[src/rtl/rv_write_pkg.sv]
// rv_write_pkg -- shared definitions for the write-back stage.
//   Load funct3 encodings, write-back FSM state enum, and the
//   registered write-back bus struct {rd, reg_write, data}.
package rv_write_pkg;

    localparam logic [2:0] F3_LB  = 3'b000;
    localparam logic [2:0] F3_LH  = 3'b001;
    localparam logic [2:0] F3_LW  = 3'b010;
    localparam logic [2:0] F3_LBU = 3'b100;
    localparam logic [2:0] F3_LHU = 3'b101;

    typedef enum logic {
        ST_IDLE      = 1'b0,
        ST_WAIT_LOAD = 1'b1
    } wb_state_t;

    typedef struct packed {
        logic [4:0]  rd;
        logic        reg_write;
        logic [31:0] data;
    } wb_bus_t;

endpackage

[src/rtl/rv_write_load_align.sv]
// rv_load_align -- combinational load alignment and sign/zero extension.
//   i_funct3  : load size/sign (LB, LH, LW, LBU, LHU; others -> full word)
//   i_addr_lo : byte offset within the word
//   i_rdata   : word-aligned read data
//   o_data    : aligned, extended result
module rv_load_align
    import rv_write_pkg::*;
(
    input  logic [2:0]  i_funct3,
    input  logic [1:0]  i_addr_lo,
    input  logic [31:0] i_rdata,
    output logic [31:0] o_data
);

    logic [7:0]  w_byte;
    logic [15:0] w_half;

    // Half-word select uses only addr_lo[1]; misaligned bit 0 is dropped.
    assign w_byte = i_rdata[{i_addr_lo, 3'b000} +: 8];
    assign w_half = i_addr_lo[1] ? i_rdata[31:16] : i_rdata[15:0];

    always_comb begin
        o_data = i_rdata;
        case (i_funct3)
            F3_LB:   o_data = {{24{w_byte[7]}}, w_byte};
            F3_LH:   o_data = {{16{w_half[15]}}, w_half};
            F3_LBU:  o_data = {24'd0, w_byte};
            F3_LHU:  o_data = {16'd0, w_half};
            default: o_data = i_rdata;
        endcase
    end

endmodule

[src/rtl/rv_write.sv]
// rv_write -- pipeline write-back stage.
//   Registers ALU results or aligned load data for the register file.
//   A load whose data is not acknowledged in the issuing cycle parks the
//   stage in WAIT_LOAD and stalls the upstream pipe until i_data_ack.
// Ports:
//   i_clk, i_reset_n (async, active low)
//   i_mem_*          : instruction from the memory stage
//   i_data_ack/rdata : data-bus read response
//   o_write_*        : registered write-back bus (rd, we, data)
//   o_stall          : combinational upstream hold
//   o_retire         : one-cycle pulse per completed instruction
//   o_instret        : 64-bit retire counter, present only when
//                      RV_WB_INSTRET_EN is defined
module rv_write
    import rv_write_pkg::*;
(
    input  logic        i_clk,
    input  logic        i_reset_n,
    input  logic        i_mem_valid,
    input  logic [4:0]  i_mem_rd,
    input  logic        i_mem_reg_write,
    input  logic        i_mem_is_load,
    input  logic [2:0]  i_mem_funct3,
    input  logic [1:0]  i_mem_addr_lo,
    input  logic [31:0] i_mem_result,
    input  logic        i_data_ack,
    input  logic [31:0] i_data_rdata,
    output logic [4:0]  o_write_rd,
    output logic        o_write_reg_write,
    output logic [31:0] o_write_data,
    output logic        o_stall,
    output logic        o_retire
`ifdef RV_WB_INSTRET_EN
    ,output logic [63:0] o_instret
`endif
);

    wb_state_t   r_state, w_state_nxt;
    wb_bus_t     r_wb, w_wb_nxt;
    logic        r_retire;
    logic [4:0]  r_ld_rd;
    logic        r_ld_reg_write;
    logic [2:0]  r_ld_funct3;
    logic [1:0]  r_ld_addr_lo;

    logic        w_stall, w_complete, w_capture;
    logic [2:0]  w_al_funct3;
    logic [1:0]  w_al_addr_lo;
    logic [31:0] w_load_data;

    // Aligner sees the captured fields while waiting, live fields otherwise.
    assign w_al_funct3  = (r_state == ST_WAIT_LOAD) ? r_ld_funct3  : i_mem_funct3;
    assign w_al_addr_lo = (r_state == ST_WAIT_LOAD) ? r_ld_addr_lo : i_mem_addr_lo;

    rv_load_align u_align (
        .i_funct3  (w_al_funct3),
        .i_addr_lo (w_al_addr_lo),
        .i_rdata   (i_data_rdata),
        .o_data    (w_load_data)
    );

    always_comb begin
        w_state_nxt = r_state;
        w_stall     = 1'b0;
        w_complete  = 1'b0;
        w_capture   = 1'b0;
        w_wb_nxt    = '{rd: i_mem_rd, reg_write: i_mem_reg_write, data: i_mem_result};
        case (r_state)
            ST_IDLE: begin
                if (i_mem_valid) begin
                    if (!i_mem_is_load) begin
                        w_complete = 1'b1;
                    end else if (i_data_ack) begin
                        w_complete    = 1'b1;
                        w_wb_nxt.data = w_load_data;
                    end else begin
                        w_stall     = 1'b1;
                        w_capture   = 1'b1;
                        w_state_nxt = ST_WAIT_LOAD;
                    end
                end
            end
            ST_WAIT_LOAD: begin
                w_wb_nxt = '{rd: r_ld_rd, reg_write: r_ld_reg_write, data: w_load_data};
                if (i_data_ack) begin
                    w_complete  = 1'b1;
                    w_state_nxt = ST_IDLE;
                end else begin
                    w_stall = 1'b1;
                end
            end
            default: w_state_nxt = ST_IDLE;
        endcase
    end

    always_ff @(posedge i_clk or negedge i_reset_n) begin
        if (!i_reset_n) begin
            r_state        <= ST_IDLE;
            r_ld_rd        <= '0;
            r_ld_reg_write <= 1'b0;
            r_ld_funct3    <= '0;
            r_ld_addr_lo   <= '0;
        end else begin
            r_state <= w_state_nxt;
            if (w_capture) begin
                r_ld_rd        <= i_mem_rd;
                r_ld_reg_write <= i_mem_reg_write;
                r_ld_funct3    <= i_mem_funct3;
                r_ld_addr_lo   <= i_mem_addr_lo;
            end
        end
    end

    // rd/data hold between completions; only the enable and retire drop.
    always_ff @(posedge i_clk or negedge i_reset_n) begin
        if (!i_reset_n) begin
            r_wb     <= '0;
            r_retire <= 1'b0;
        end else if (w_complete) begin
            r_wb.rd        <= w_wb_nxt.rd;
            r_wb.reg_write <= w_wb_nxt.reg_write && (w_wb_nxt.rd != 5'd0);
            r_wb.data      <= w_wb_nxt.data;
            r_retire       <= 1'b1;
        end else begin
            r_wb.reg_write <= 1'b0;
            r_retire       <= 1'b0;
        end
    end

    assign o_write_rd        = r_wb.rd;
    assign o_write_reg_write = r_wb.reg_write;
    assign o_write_data      = r_wb.data;
    assign o_retire          = r_retire;
    // Held low during reset so a stalled load cannot leak through.
    assign o_stall           = w_stall & i_reset_n;

`ifdef RV_WB_INSTRET_EN
    logic [63:0] r_instret;

    always_ff @(posedge i_clk or negedge i_reset_n) begin
        if (!i_reset_n) r_instret <= '0;
        else            r_instret <= r_instret + {63'd0, r_retire};
    end

    assign o_instret = r_instret;
`endif

endmodule

[config.mk]
export PLATFORM = ihp-sg13g2
export DESIGN_NAME = rv_write
export DESIGN_NICKNAME = d
export VERILOG_FILES = /design/src/rtl/rv_write_pkg.sv /design/src/rtl/rv_write_load_align.sv /design/src/rtl/rv_write.sv
export SDC_FILE = /design/constraint.sdc
export NUM_CORES = 1
export LEC_CHECK = 0
export BUFFER_PORTS_ARGS = -buffer_cell sg13g2_buf_2
export CELL_PAD_IN_SITES_DETAIL_PLACEMENT = 0
export CELL_PAD_IN_SITES_GLOBAL_PLACEMENT = 1
export CORE_ASPECT_RATIO = 0.6
export CORE_MARGIN = 25
export CORE_UTILIZATION = 39
export DETAILED_ROUTE_END_ITERATION = 8
export HOLD_SLACK_MARGIN = 0.12
export PLACE_DENSITY_LB_ADDON = 0.2
export REMOVE_ABC_BUFFERS = 1
export SLEW_MARGIN = 20
export SYNTH_ARGS = -nofsm -noshare
export SYNTH_HDL_FRONTEND = slang
export SYNTH_SLANG_ARGS = --single-unit
[constraint.sdc]
create_clock -name i_clk -period 1.6 [get_ports i_clk]
set_input_delay 0.16 -clock i_clk [delete_from_list [all_inputs] [get_ports i_clk]]
set_output_delay 0.16 -clock i_clk [all_outputs]
set_load 0.005 [all_outputs]
==> results of run 1 <==
## what timing repair did
item                                    CTS  global route
setup buffers                             0             2
gates resized for setup                   0             1
hold buffers                              0             0
endpoints found under the setup margin    0             6
## metrics by stage
stage,total power [W],TNS (ns)
after floorplan,0.002415,-16.27
after global placement,0.002817,0
after detailed placement,0.002828,0
after CTS,0.003579,0
after global routing,0.003728,0
final,0.003553,0
## layout make-up
cell class,instances,area [um^2],share of cell area [%]
repair buffers,169,1497,21.26
multi-input cells,245,2629,37.35
flip-flops and latches,51,2500,35.52
inverters,32,174.2,2.474
clock buffers,9,212.3,3.015
clock inverters,5,27.22,0.3866
## flip-flops by register name, indices dropped and copies added, names as in the netlist
signal	cells
o_write_data	32
o_write_rd	5
r_ld_rd	5
r_ld_funct3	3
r_ld_addr_lo	2
o_retire	1
o_write_reg_write	1
r_ld_reg_write	1
r_state	1
## routing by layer
layer	vias to the layer above	share of wire, %
Metal1	1627	-
Metal2	1413	48
Metal3	22	51
Metal4	2	0.57
Metal5	-	0.15
## cell families after synthesis
group | after synthesis | synth area share (%)
AOI/OAI and AO/OA | 101 | 19.58
DFF | 51 | 44.89
muxes | 25 | 8.508
and+or+nand+nor | 119 | 19.13
buffers and inverters | 59 | 7.888
## report_power, final
part / switching (W) / internal, W
clock network: 0.000321 / 0.000423
registers: 0.0000915 / 0.00200
logic: 0.000365 / 0.000353
total: 0.000777 / 0.00278
## worst max-delay path by stage
| stage | from | to | slack (ns) | cells after the start |
|---|---|---|---|---|
| after global placement | r_state | o_write_data[3] | 0.16 | 6 |
| after CTS | r_state | o_write_data[26] | 0.1 | 6 |
| after detailed placement | r_state | o_write_data[22] | 0.11 | 6 |
| final | r_state | o_write_data[16] | 0.13 | 6 |
| after floorplan | r_state | o_write_data[16] | -0.71 | 5 |
| after global routing | r_state | o_write_data[30] | 0.04 | 8 |
## cells in the mapped netlist (2+ instances only)
library cell | number | share of area, %
buf_1 | 16 | 2.1
nand2b_1 | 2 | 0.33
nand2_1 | 19 | 2.5
nand3_1 | 10 | 1.6
a221oi_1 | 23 | 6.0
nor2b_1 | 14 | 2.3
or3_1 | 2 | 0.46
a21o_1 | 7 | 1.6
nor3_1 | 12 | 2.0
and2_1 | 13 | 2.1
a22oi_1 | 10 | 1.9
dfrbpq_1 | 51 | 45
inv_1 | 32 | 3.1
o21ai_1 | 29 | 4.7
buf_2 | 7 | 1.1
nor4_1 | 10 | 2.0
mux2_1 | 24 | 7.8
nor2_1 | 27 | 3.5
and4_1 | 5 | 1.3
buf_8 | 3 | 1.3
a21oi_1 | 31 | 5.1
## critical path, delay by kind of cell (launching register included)
family / cells / cell delay (ns)
mux: 2 / 0.46
buf+inv: 1 / 0.17
flops: 1 / 0.23
compound gates: 2 / 0.24
simple gates: 1 / 0.22
==> summary.txt, run 1 <==
Run status
  – Outcome: finished, final reports clean

Timing
  – Clock Skew: approximately 0.0034 ns
  – Fmax: slightly below 700 MHz
  – Setup ws final: 0.1334 ns
  – Number of setup violations in the final report: 0
  – Slew HR: 85.00%
  – Final slew viol count: 0
  – Final hold violations: 0
  – Fin Hold WS: 0.1533 ns
  – Max-fanout violation count: 0
  – RSZ-0062 raised after global routing: false
  – Final period util: 91.67%
  – Min Tclk post-route: 1.467 ns
  – Worst slew pin tran: about 0.38 ns

Synthesis
  – #FFs+latches synth: 51
  – Synth warn: 1
  – Sequential share of the synthesized area: 44.89%
  – Cell Area, Synth: 5567 um^2
  – Primary FF master, synth: dfrbpq_1
  – Post-synth cell types: 29
  – Synth Instances: 355
  – Syn_area_per_cell: roughly 16 um^2

Route
  – DR WL/cell: between 30 and 40 um
  – Metal3 WL: about 8400 um
  – Vias: 3064
  – Via density: between 5 and 6
  – # DRC: 0
  – Metal2 wire length: 7829 um
  – Initial DRC count: 177
  – ANT nets after route: 0
  – WL Metal4: 94 um
  – Pre-Repair DR Iteration Count: 4
  – Routed WL: between 15000 and 20000 um

Floorplan
  – Starting Density: 39.95%
  – DIE AREA: 29110 um^2
  – Boundary Pins: 120
  – # Taps: 0
  – Row count: 24
  – Die height: 142.5 um
  – Die X: 204.2 um
  – Core box area: 13930 um^2

Global routing
  – Initial antenna violation count: 0
  – Via count of the first global-routing pass: 3426
  – Busiest grt layer: Metal2
  – Grt ovf: 0
  – Total Routing Usage GR: roughly 7.6%
  – Metal3 GRT Util: 13.94%
  – GRT Metal2 Usage: 16.53%
  – Metal4 usage in global routing: 0%
  – Largest net degree at the start of global routing: 9
  – First-pass GRT wire length: 24170 um

Clock tree
  – Num CTS Buffers: 9
  – TritonCTS clock tree: done
  – CTS Root Cell: buf_8
  – # H-tree levels: 3
  – CTS Buffer Depth: 2
  – CTS clk-pin slew, worst paths: 0.03 ns
  – Clock Sinks: 51
  – Skew-Pair Late Insertion Delay: 0.18 ns

Final layout
  – Fin nets: 588
  – Layout cell share with drive strength beyond 1: 27.20%
  – Commonest non-fill, non-tap cell in the layout: buf_2
  – Final-layout fill cell count: 864
  – Final Cell Area: approximately 7000 um^2
  – Layout Cells excl Fill: 511
  – Final core area utilization: between 50% and 60%
  – Area Overhead vs Synth: 26.47%
  – Antenna diodes: 0
  – Most frequent cells in the layout: 123 x buf_2, 50 x dfrbpq_1, 42 x buf_1

Run
  – Max-cap violations: 0

Critical path
  – R2r startpoint: r_state
  – Startpoint types: register
  – Slowest cell delay on critical path: roughly 0.24 ns
  – Crit path max-delay cell type: mux4_1
  – Maximum fanout along the worst path: 8
  – CP Capture Type: register
  – RR Endpoint: o_write_data[16]
  – Crit path DAT: 1.50 ns
  – Setup CP Type: reg2reg
  – Worst path cell trace: mux2_1 -> mux4_1 -> and3_1 -> a21oi_2 -> buf_1 -> a221oi_1
  – Reg2reg setup slack: 0.13 ns
  – Critical Path RT: around 1.6 ns
  – Worst R2R Path Depth: 6

Place
  – Global placer's final weighted congestion: 0.5476
  – HPWL after DPL: roughly 14000 um
  – Number of port buffers: 119
  – Place WS: between 0.1 and 0.15 ns
  – Dpl cell area: 6782 um^2
  – DP Cell Count: just under 500

Pwr
  – PwrDens: 504.7 nW/um^2
  – Max IR drop VDD: 0.006730 V
  – Pleak: ~460 nW

Min path
  – End of the worst hold path: o_write_data[31]
  – WHS Path Cells: 3
  – Hold Crit Start: i_mem_result[31]
  – Worst hold path type: in2reg
(Power assumes the default switching activity.)
==> inputs of run 2 (changes only) <==
==> constraint.sdc (replaced) <==
create_clock -name i_clk -period 1.6 [get_ports i_clk]
set_input_delay 0.32 -clock i_clk [delete_from_list [all_inputs] [get_ports i_clk]]
set_output_delay 0.32 -clock i_clk [all_outputs]
set_load 0.005 [all_outputs]
==> run 2 against run 1 <==
Flip-flop and latch count unchanged. First-iteration DRC count decreased by 1.7%. Critical path type unchanged. Design area increased by 0.34%. Global-route usage increased by 0.094 points. Setup slack got worse by 0.078 ns. Critical path depth unchanged. Highest routed layer is now Metal4. Clock skew increased by 0.0013 ns. Maximum frequency decreased by 5.1%.
==> summary.txt, run 2 (same netlist as run 1, synthesis figures left out) <==
Pwr
  – Sw power: 0.0008022 W (+3.3%)
  – Int Pwr: 0.002776 W (about the same)
  – Clock power share: 21.4% (+0.5 points)
  – Switching Share: 22.42% (+0.55 points)
  – PwrDens: 506.6 nW/um^2 (+0.38%)
  – Pleak: 460.4 nW (-0.62%)
  – Max IR drop VDD: 0.007661 V (+14%)
  – Gate power share: 20.2% (about the same)
  – Reg power frac: 58.4% (-0.4 points)

Min path
  – End of the worst hold path: o_write_data[9]
  – Worst hold path type: reg2reg
  – WHS Path Cells: 2 (-1)
  – Hold Crit Start: o_write_data[9]

Clock tree
  – Clock Sinks: 51 (unchanged)
  – Post-CTS Setup Bufs: 0 (unchanged)
  – TritonCTS clock tree: done
  – CTS Root Cell: buf_8
  – Skew-Pair Late Insertion Delay: 0.18 ns (about the same)
  – CTS Buffer Depth: 2 (unchanged)
  – Num CTS Buffers: 9 (unchanged)
  – # H-tree levels: 3 (unchanged)
  – CTS clk-pin slew, worst paths: 0.03 ns (about the same)

Floorplan
  – Row count: 24 (unchanged)
  – Starting Density: 39.95% (unchanged)
  – Core box area: 13930 um^2 (unchanged)
  – # Taps: 0 (unchanged)
  – DIE AREA: 29110 um^2 (unchanged)
  – Die height: 142.5 um (unchanged)
  – Boundary Pins: 120 (unchanged)
  – Die X: 204.2 um (unchanged)

Final layout
  – Most frequent cells in the layout: 126 x buf_2, 51 x dfrbpq_1, 42 x buf_1
  – Area of the multi-input gates: 2640 um^2 (+0.41%)
  – Max reg flops: 32 (unchanged)
  – Layout cell share with drive strength beyond 1: 27.68% (+0.48 points)
  – Antenna diodes: 0 (unchanged)
  – Fin nets: 590 (+0.34%)
  – Final-layout fill cell count: 859 (-0.58%)
  – Commonest non-fill, non-tap cell in the layout: buf_2
  – Area Overhead vs Synth: 26.89%
  – Reg area: 2498 um^2 (about the same)
  – Layout Cells excl Fill: 513 (+0.39%)
  – Final Cell Area: 7063 um^2 (+0.34%)

Place
  – HPWL after DPL: 14030 um (+1.7%)
  – DP Cell Count: 499 (+0.81%)
  – Global placer's final weighted congestion: 0.5482 (+0.11%)
  – Dpl cell area: 6809 um^2 (+0.40%)
  – Place WS: 0.01584 ns (-0.09464 ns)
  – Number of port buffers: 119 (unchanged)

Critical path
  – Crit path max-delay cell type: nor4_1
  – Critical Path RT: 1.65 ns (about the same)
  – Maximum fanout along the worst path: 8 (unchanged)
  – Worst R2R Path Depth: 6 (unchanged)
  – Slowest cell delay on critical path: 0.31 ns (+0.07 ns)
  – Worst path bufs/invs: 1 (unchanged)
  – Setup CP Type: reg2reg
  – Worst path cell trace: mux2_1 -> mux4_1 -> and3_1 -> buf_1 -> nor4_1 -> o21ai_1
  – CP Capture Type: register
  – R2r startpoint: r_state
  – Crit path DAT: 1.60 ns (+0.10 ns)
  – RR Endpoint: o_write_data[15]
  – Reg2reg setup slack: 0.06 ns (-0.08 ns)
  – Startpoint types: register
  – Family with the most delay on the worst path: multiplexers

Timing
  – RSZ-0062 raised after global routing: true
  – Worst slew pin tran: 0.4229 ns (+0.04692 ns)
  – Fmax: 647.3 MHz (-5.1%)
  – Number of setup violations in the final report: 0 (unchanged)
  – Slew HR: 83.13% (-1.9 points)
  – Clock Skew: 0.004774 ns (+0.001326 ns)
  – Setup ws final: 0.05505 ns (-0.07831 ns)
  – Final period util: 96.56% (+4.9 points)
  – Max-fanout violation count: 0 (unchanged)
  – Final hold violations: 0 (unchanged)
  – Final slew viol count: 0 (unchanged)
  – Min Tclk post-route: 1.545 ns (+0.07831 ns)

Route
  – Routed WL: 16570 um (+1.3%)
  – Initial DRC count: 174 (-1.7%)
  – ANT nets after route: 0 (unchanged)
  – # DRC: 0 (unchanged)
  – Via density: 5.975 (-0.36%)
  – Vias: 3065 (+0.033%)
  – Pre-Repair DR Iteration Count: 4 (unchanged)
  – DR WL/cell: 32.30 um (+0.93%)

Global routing
  – First-pass GRT wire length: 24220 um (+0.21%)
  – Via count of the first global-routing pass: 3450 (+0.70%)
  – Largest net degree at the start of global routing: 9 (unchanged)
  – Total Routing Usage GR: 7.647% (+0.094 points)
  – Grt ovf: 0 (unchanged)
  – Initial antenna violation count: 0 (unchanged)

Run
  – Max-cap violations: 0 (unchanged)

Run status
  – Outcome: finished, final reports clean
[run 2: cell types whose count changed in the layout (fill, tap and decap cells not counted)]
cell,delta
inv_2,+1
buf_2,+3
inv_1,-1
nor4_2,+1
dfrbpq_1,+1
nor4_1,-1
buf_4,-1
dfrbpq_2,-1
[run 2: how the worst max path moves through the flow]
| stage | startpoint | slack [ns] | end | cells after the start |
|---|---|---|---|---|
| after floorplan | r_state | -0.71 | o_write_data[16] | 5 |
| after global placement | i_mem_addr_lo[0] | 0.03 | o_write_data[15] | 7 |
| after detailed placement | i_mem_addr_lo[0] | 0.02 | o_write_data[10] | 7 |
| after CTS | r_state | 0.09 | o_write_data[10] | 6 |
| after global routing | r_state | -0.02 | o_write_data[15] | 6 |
| final | r_state | 0.06 | o_write_data[15] | 6 |
[run 2: worst register-to-register path: stages, from the launching register on]
cell and delay, ns:
dfrbpq_1 0.24, mux2_1 0.22, mux4_1 0.26, and3_1 0.11, buf_1 0.16, nor4_1 0.31, o21ai_1 0.12
[run 2: power by group through the flow]
stage / clock network (W) / registers, W / logic, W
CTS: 0.000778 / 0.00209 / 0.000731
finish: 0.000766 / 0.00209 / 0.000724
floorplan: 0 / 0.00209 / 0.000321
global placement: 0 / 0.00210 / 0.000718
detailed placement: 0 / 0.00211 / 0.000727
global route: 0.000832 / 0.00211 / 0.000809
[run 2: per-stage QoR]
| step | power (W) | setup TNS, ns | hold WS, ns | util, % |
|---|---|---|---|---|
| floorplan | 0.002415 | -16.27 | 0.2702 | - |
| global placement | 0.002821 | 0 | 0.2757 | 48.87 |
| detailed placement | 0.002832 | 0 | 0.2754 | 48.87 |
| CTS | 0.003600 | 0 | 0.2847 | 50.59 |
| global route | 0.003751 | -0.03151 | 0.2897 | 50.69 |
| finish | 0.003579 | 0 | 0.2828 | 50.69 |
[run 2: layout make-up]
cell class / count / share of cell area, %
multi-input combinational: 245 / 37.37
sequential: 51 / 35.37
timing repair buffer: 171 / 21.37
clock buffer: 9 / 3.005
inverter: 32 / 2.492
clock inverter: 5 / 0.3853
[run 2: metal layers]
metal   global-route usage (%)  vias to the layer above  wire (um)
Metal1                       -                     1617          -
Metal2                   16.42                     1406       7776
Metal3                   14.35                       42       8510
Metal4                       0                        0        283
Metal5                       0                        -          0
[run 2: timing repair]
item | in CTS | in global routing
hold buffers | 0 | 0
endpoints found under the setup margin | 0 | 12
gates resized for setup | 0 | 3
==> inputs of run 3 (changes only) <==
--- a/config.mk
+++ b/config.mk
@@ -12,6 +12,7 @@
 export CORE_MARGIN = 25
 export CORE_UTILIZATION = 39
 export DETAILED_ROUTE_END_ITERATION = 8
+export GPL_TIMING_DRIVEN = 0
 export HOLD_SLACK_MARGIN = 0.12
 export PLACE_DENSITY_LB_ADDON = 0.2
 export REMOVE_ABC_BUFFERS = 1
==> run 3 against run 2 <==
Die area is the same. Combinational power grew 13%. Worst hold slack is essentially flat. Critical path type unchanged. First-iteration DRC count grew 0.57%. Sequential power is essentially flat. Via count grew 4.9%. Setup slack gained 0.0010 ns. Clock-buffer cell count is the same.
==> summary.txt, run 3 (same netlist as run 1, synthesis figures left out) <==
Critical path
  – CP Capture Type: register
  – Setup CP Type: reg2reg
  – R2r startpoint: r_state
  – Critical Path RT: 1.65 ns (about the same)
  – Worst path cell trace: buf_8 -> buf_8 -> mux2_2 -> mux4_1 -> and3_2 -> buf_8 -> buf_1 -> nor4_2 -> o21ai_1
  – Crit path from: r_state
  – Worst path most repeated cell: buf_8
  – Maximum fanout along the worst path: 8 (unchanged)
  – Crit path DAT: 1.60 ns (about the same)
  – Worst path bufs/invs: 4 (+3)
  – Startpoint types: register
  – Crit path max-delay cell type: mux4_1
  – Slowest cell delay on critical path: 0.24 ns (-0.07 ns)
  – Family with the most delay on the worst path: multiplexers

Global routing
  – First-pass GRT wire length: 26010 um (+7.4%)
  – Via count of the first global-routing pass: 3570 (+3.5%)
  – Total Routing Usage GR: 8.067% (+0.42 points)
  – Grt ovf: 0 (unchanged)
  – Largest net degree at the start of global routing: 9 (unchanged)
  – Initial antenna violation count: 0 (unchanged)

Route
  – # DRC: 0 (unchanged)
  – WL Metal4: 365 um (+29%)
  – Routed WL: 17850 um (+7.7%)
  – ANT nets after route: 0 (unchanged)
  – Metal3 WL: 8777 um (+3.1%)
  – Pre-Repair DR Iteration Count: 4 (unchanged)
  – Metal2 wire length: 8705 um (+12%)
  – DR WL/cell: 34.06 um (+5.5%)
  – Via density: 6.134 (+2.7%)
  – Vias: 3214 (+4.9%)
  – Initial DRC count: 175 (+0.57%)

Timing
  – RSZ-0062 raised after global routing: true
  – Worst slew pin tran: 0.4512 ns (+0.02822 ns)
  – Final period util: 96.50% (about the same)
  – Clock Skew: 0.005832 ns (+0.001059 ns)
  – Number of setup violations in the final report: 0 (unchanged)
  – Min Tclk post-route: 1.544 ns (-0.001021 ns)
  – Slew HR: 82.01% (-1.1 points)
  – Final hold violations: 0 (unchanged)
  – Max-fanout violation count: 0 (unchanged)
  – Setup TNS: 0 ns (unchanged)
  – Final slew viol count: 0 (unchanged)
  – Fmax: 647.7 MHz (about the same)

Final layout
  – Antenna diodes: 0 (unchanged)
  – Fin nets: 601 (+1.9%)
  – Commonest non-fill, non-tap cell in the layout: buf_2
  – Final core area utilization: 53.57% (+2.9 points)
  – Layout cell share with drive strength beyond 1: 32.82% (+5.1 points)
  – Max reg flops: 32 (unchanged)
  – Most frequent cells in the layout: 127 x buf_2, 50 x dfrbpq_1, 39 x buf_1
  – Area Overhead vs Synth: 34.09%

Clock tree
  – CTS clk-pin slew, worst paths: 0.03 ns (about the same)
  – CTS Root Cell: buf_8
  – # H-tree levels: 3 (unchanged)
  – CTS Buffer Depth: 2 (unchanged)
  – Skew-Pair Late Insertion Delay: 0.18 ns (about the same)
  – TritonCTS clock tree: done
  – Clock Sinks: 51 (unchanged)
  – Num CTS Buffers: 9 (unchanged)

Floorplan
  – Die X: 204.2 um (unchanged)
  – Die height: 142.5 um (unchanged)
  – # Taps: 0 (unchanged)
  – Core box area: 13930 um^2 (unchanged)
  – Starting Density: 39.95% (unchanged)
  – Boundary Pins: 120 (unchanged)
  – DIE AREA: 29110 um^2 (unchanged)
  – Row count: 24 (unchanged)

Run
  – Max-cap violations: 0 (unchanged)

Place
  – HPWL after DPL: 14390 um (+2.6%)
  – Number of port buffers: 119 (unchanged)
  – Global placer's final weighted congestion: 0.5455 (-0.49%)

Run status
  – Outcome: finished, final reports clean

Pwr
  – Pleak: 444.7 nW (-3.4%)
  – PwrDens: 492.8 nW/um^2 (-2.7%)
  – Max IR drop VDD: 0.004384 V (-43%)

Min path
  – Worst hold path type: reg2reg
  – Hold Crit Start: o_write_data[6]
## run 3: cell count changes in the layout (fill, tap and decap cells not counted), sizes merged
cell  change
buf      +11
## run 3: worst reg2reg max path, stage by stage (launching register included)
cell and delay, ns:
dfrbpq_2 0.21, buf_8 0.09, buf_8 0.08, mux2_2 0.17
mux4_1 0.24, and3_2 0.12, buf_8 0.08, buf_1 0.13
nor4_2 0.20, o21ai_1 0.09
## run 3: area by class of cell
class                   count  area, um^2
repair buffers            182        1807
flip-flops and latches     51        2500
clock buffers               9       212.3
fillers                   833        6470
clock inverters             5       27.22
multi-input cells         245        2738
inverters                  32       179.6
## run 3: final timing paths
check	end	slack, ns	cells after the start
max	o_write_data[9]	0.06	9
min	o_write_data[6]	0.28	2
max reg2reg	o_write_data[9]	0.06	9
min reg2reg	o_write_data[6]	0.28	2
max in group asynchronous	o_write_data[4]	0.71	3
min in group asynchronous	o_write_data[20]	0.53	2
## run 3: power by group
group          total, W  internal [W]  switching, W
logic          0.000819      0.000411      0.000408
clock network  0.000778      0.000424      0.000353
registers       0.00208       0.00200     0.0000829
## run 3: timing repair
action / 4_1_cts / 5_1_grt
pin swaps: 2 / 4
resized for setup: 52 / 18
gates cloned: 0 / 0
setup endpoints to repair: 38 / 29
setup buffers: 14 / 6
hold buffers: 0 / 0
## run 3: per-layer routing
layer / GRT usage (%) / share of wire, % / up-vias
Metal1: - / - / 1644
Metal2: 18.31 / 49 / 1507
Metal3: 14.19 / 49 / 63
Metal5: 0.09514 / 0 / -
Metal4: 0.1562 / 2.0 / 0
## run 3: metrics by stage
step,hold slack [ns],instance area (um^2),power (W),setup slack (ns),cells
6_report,0.2832,7464,0.003678,0.05607,524
2_1_floorplan,0.2702,5302,0.002415,-0.7124,328
4_1_cts,0.2850,7292,0.003671,0.004860,519
3_5_place_dp,0.2750,6701,0.002824,-0.8086,491
5_1_grt,0.2997,7464,0.003847,-0.01417,524
3_3_place_gp,0.2708,6381,0.002771,-2.044,447
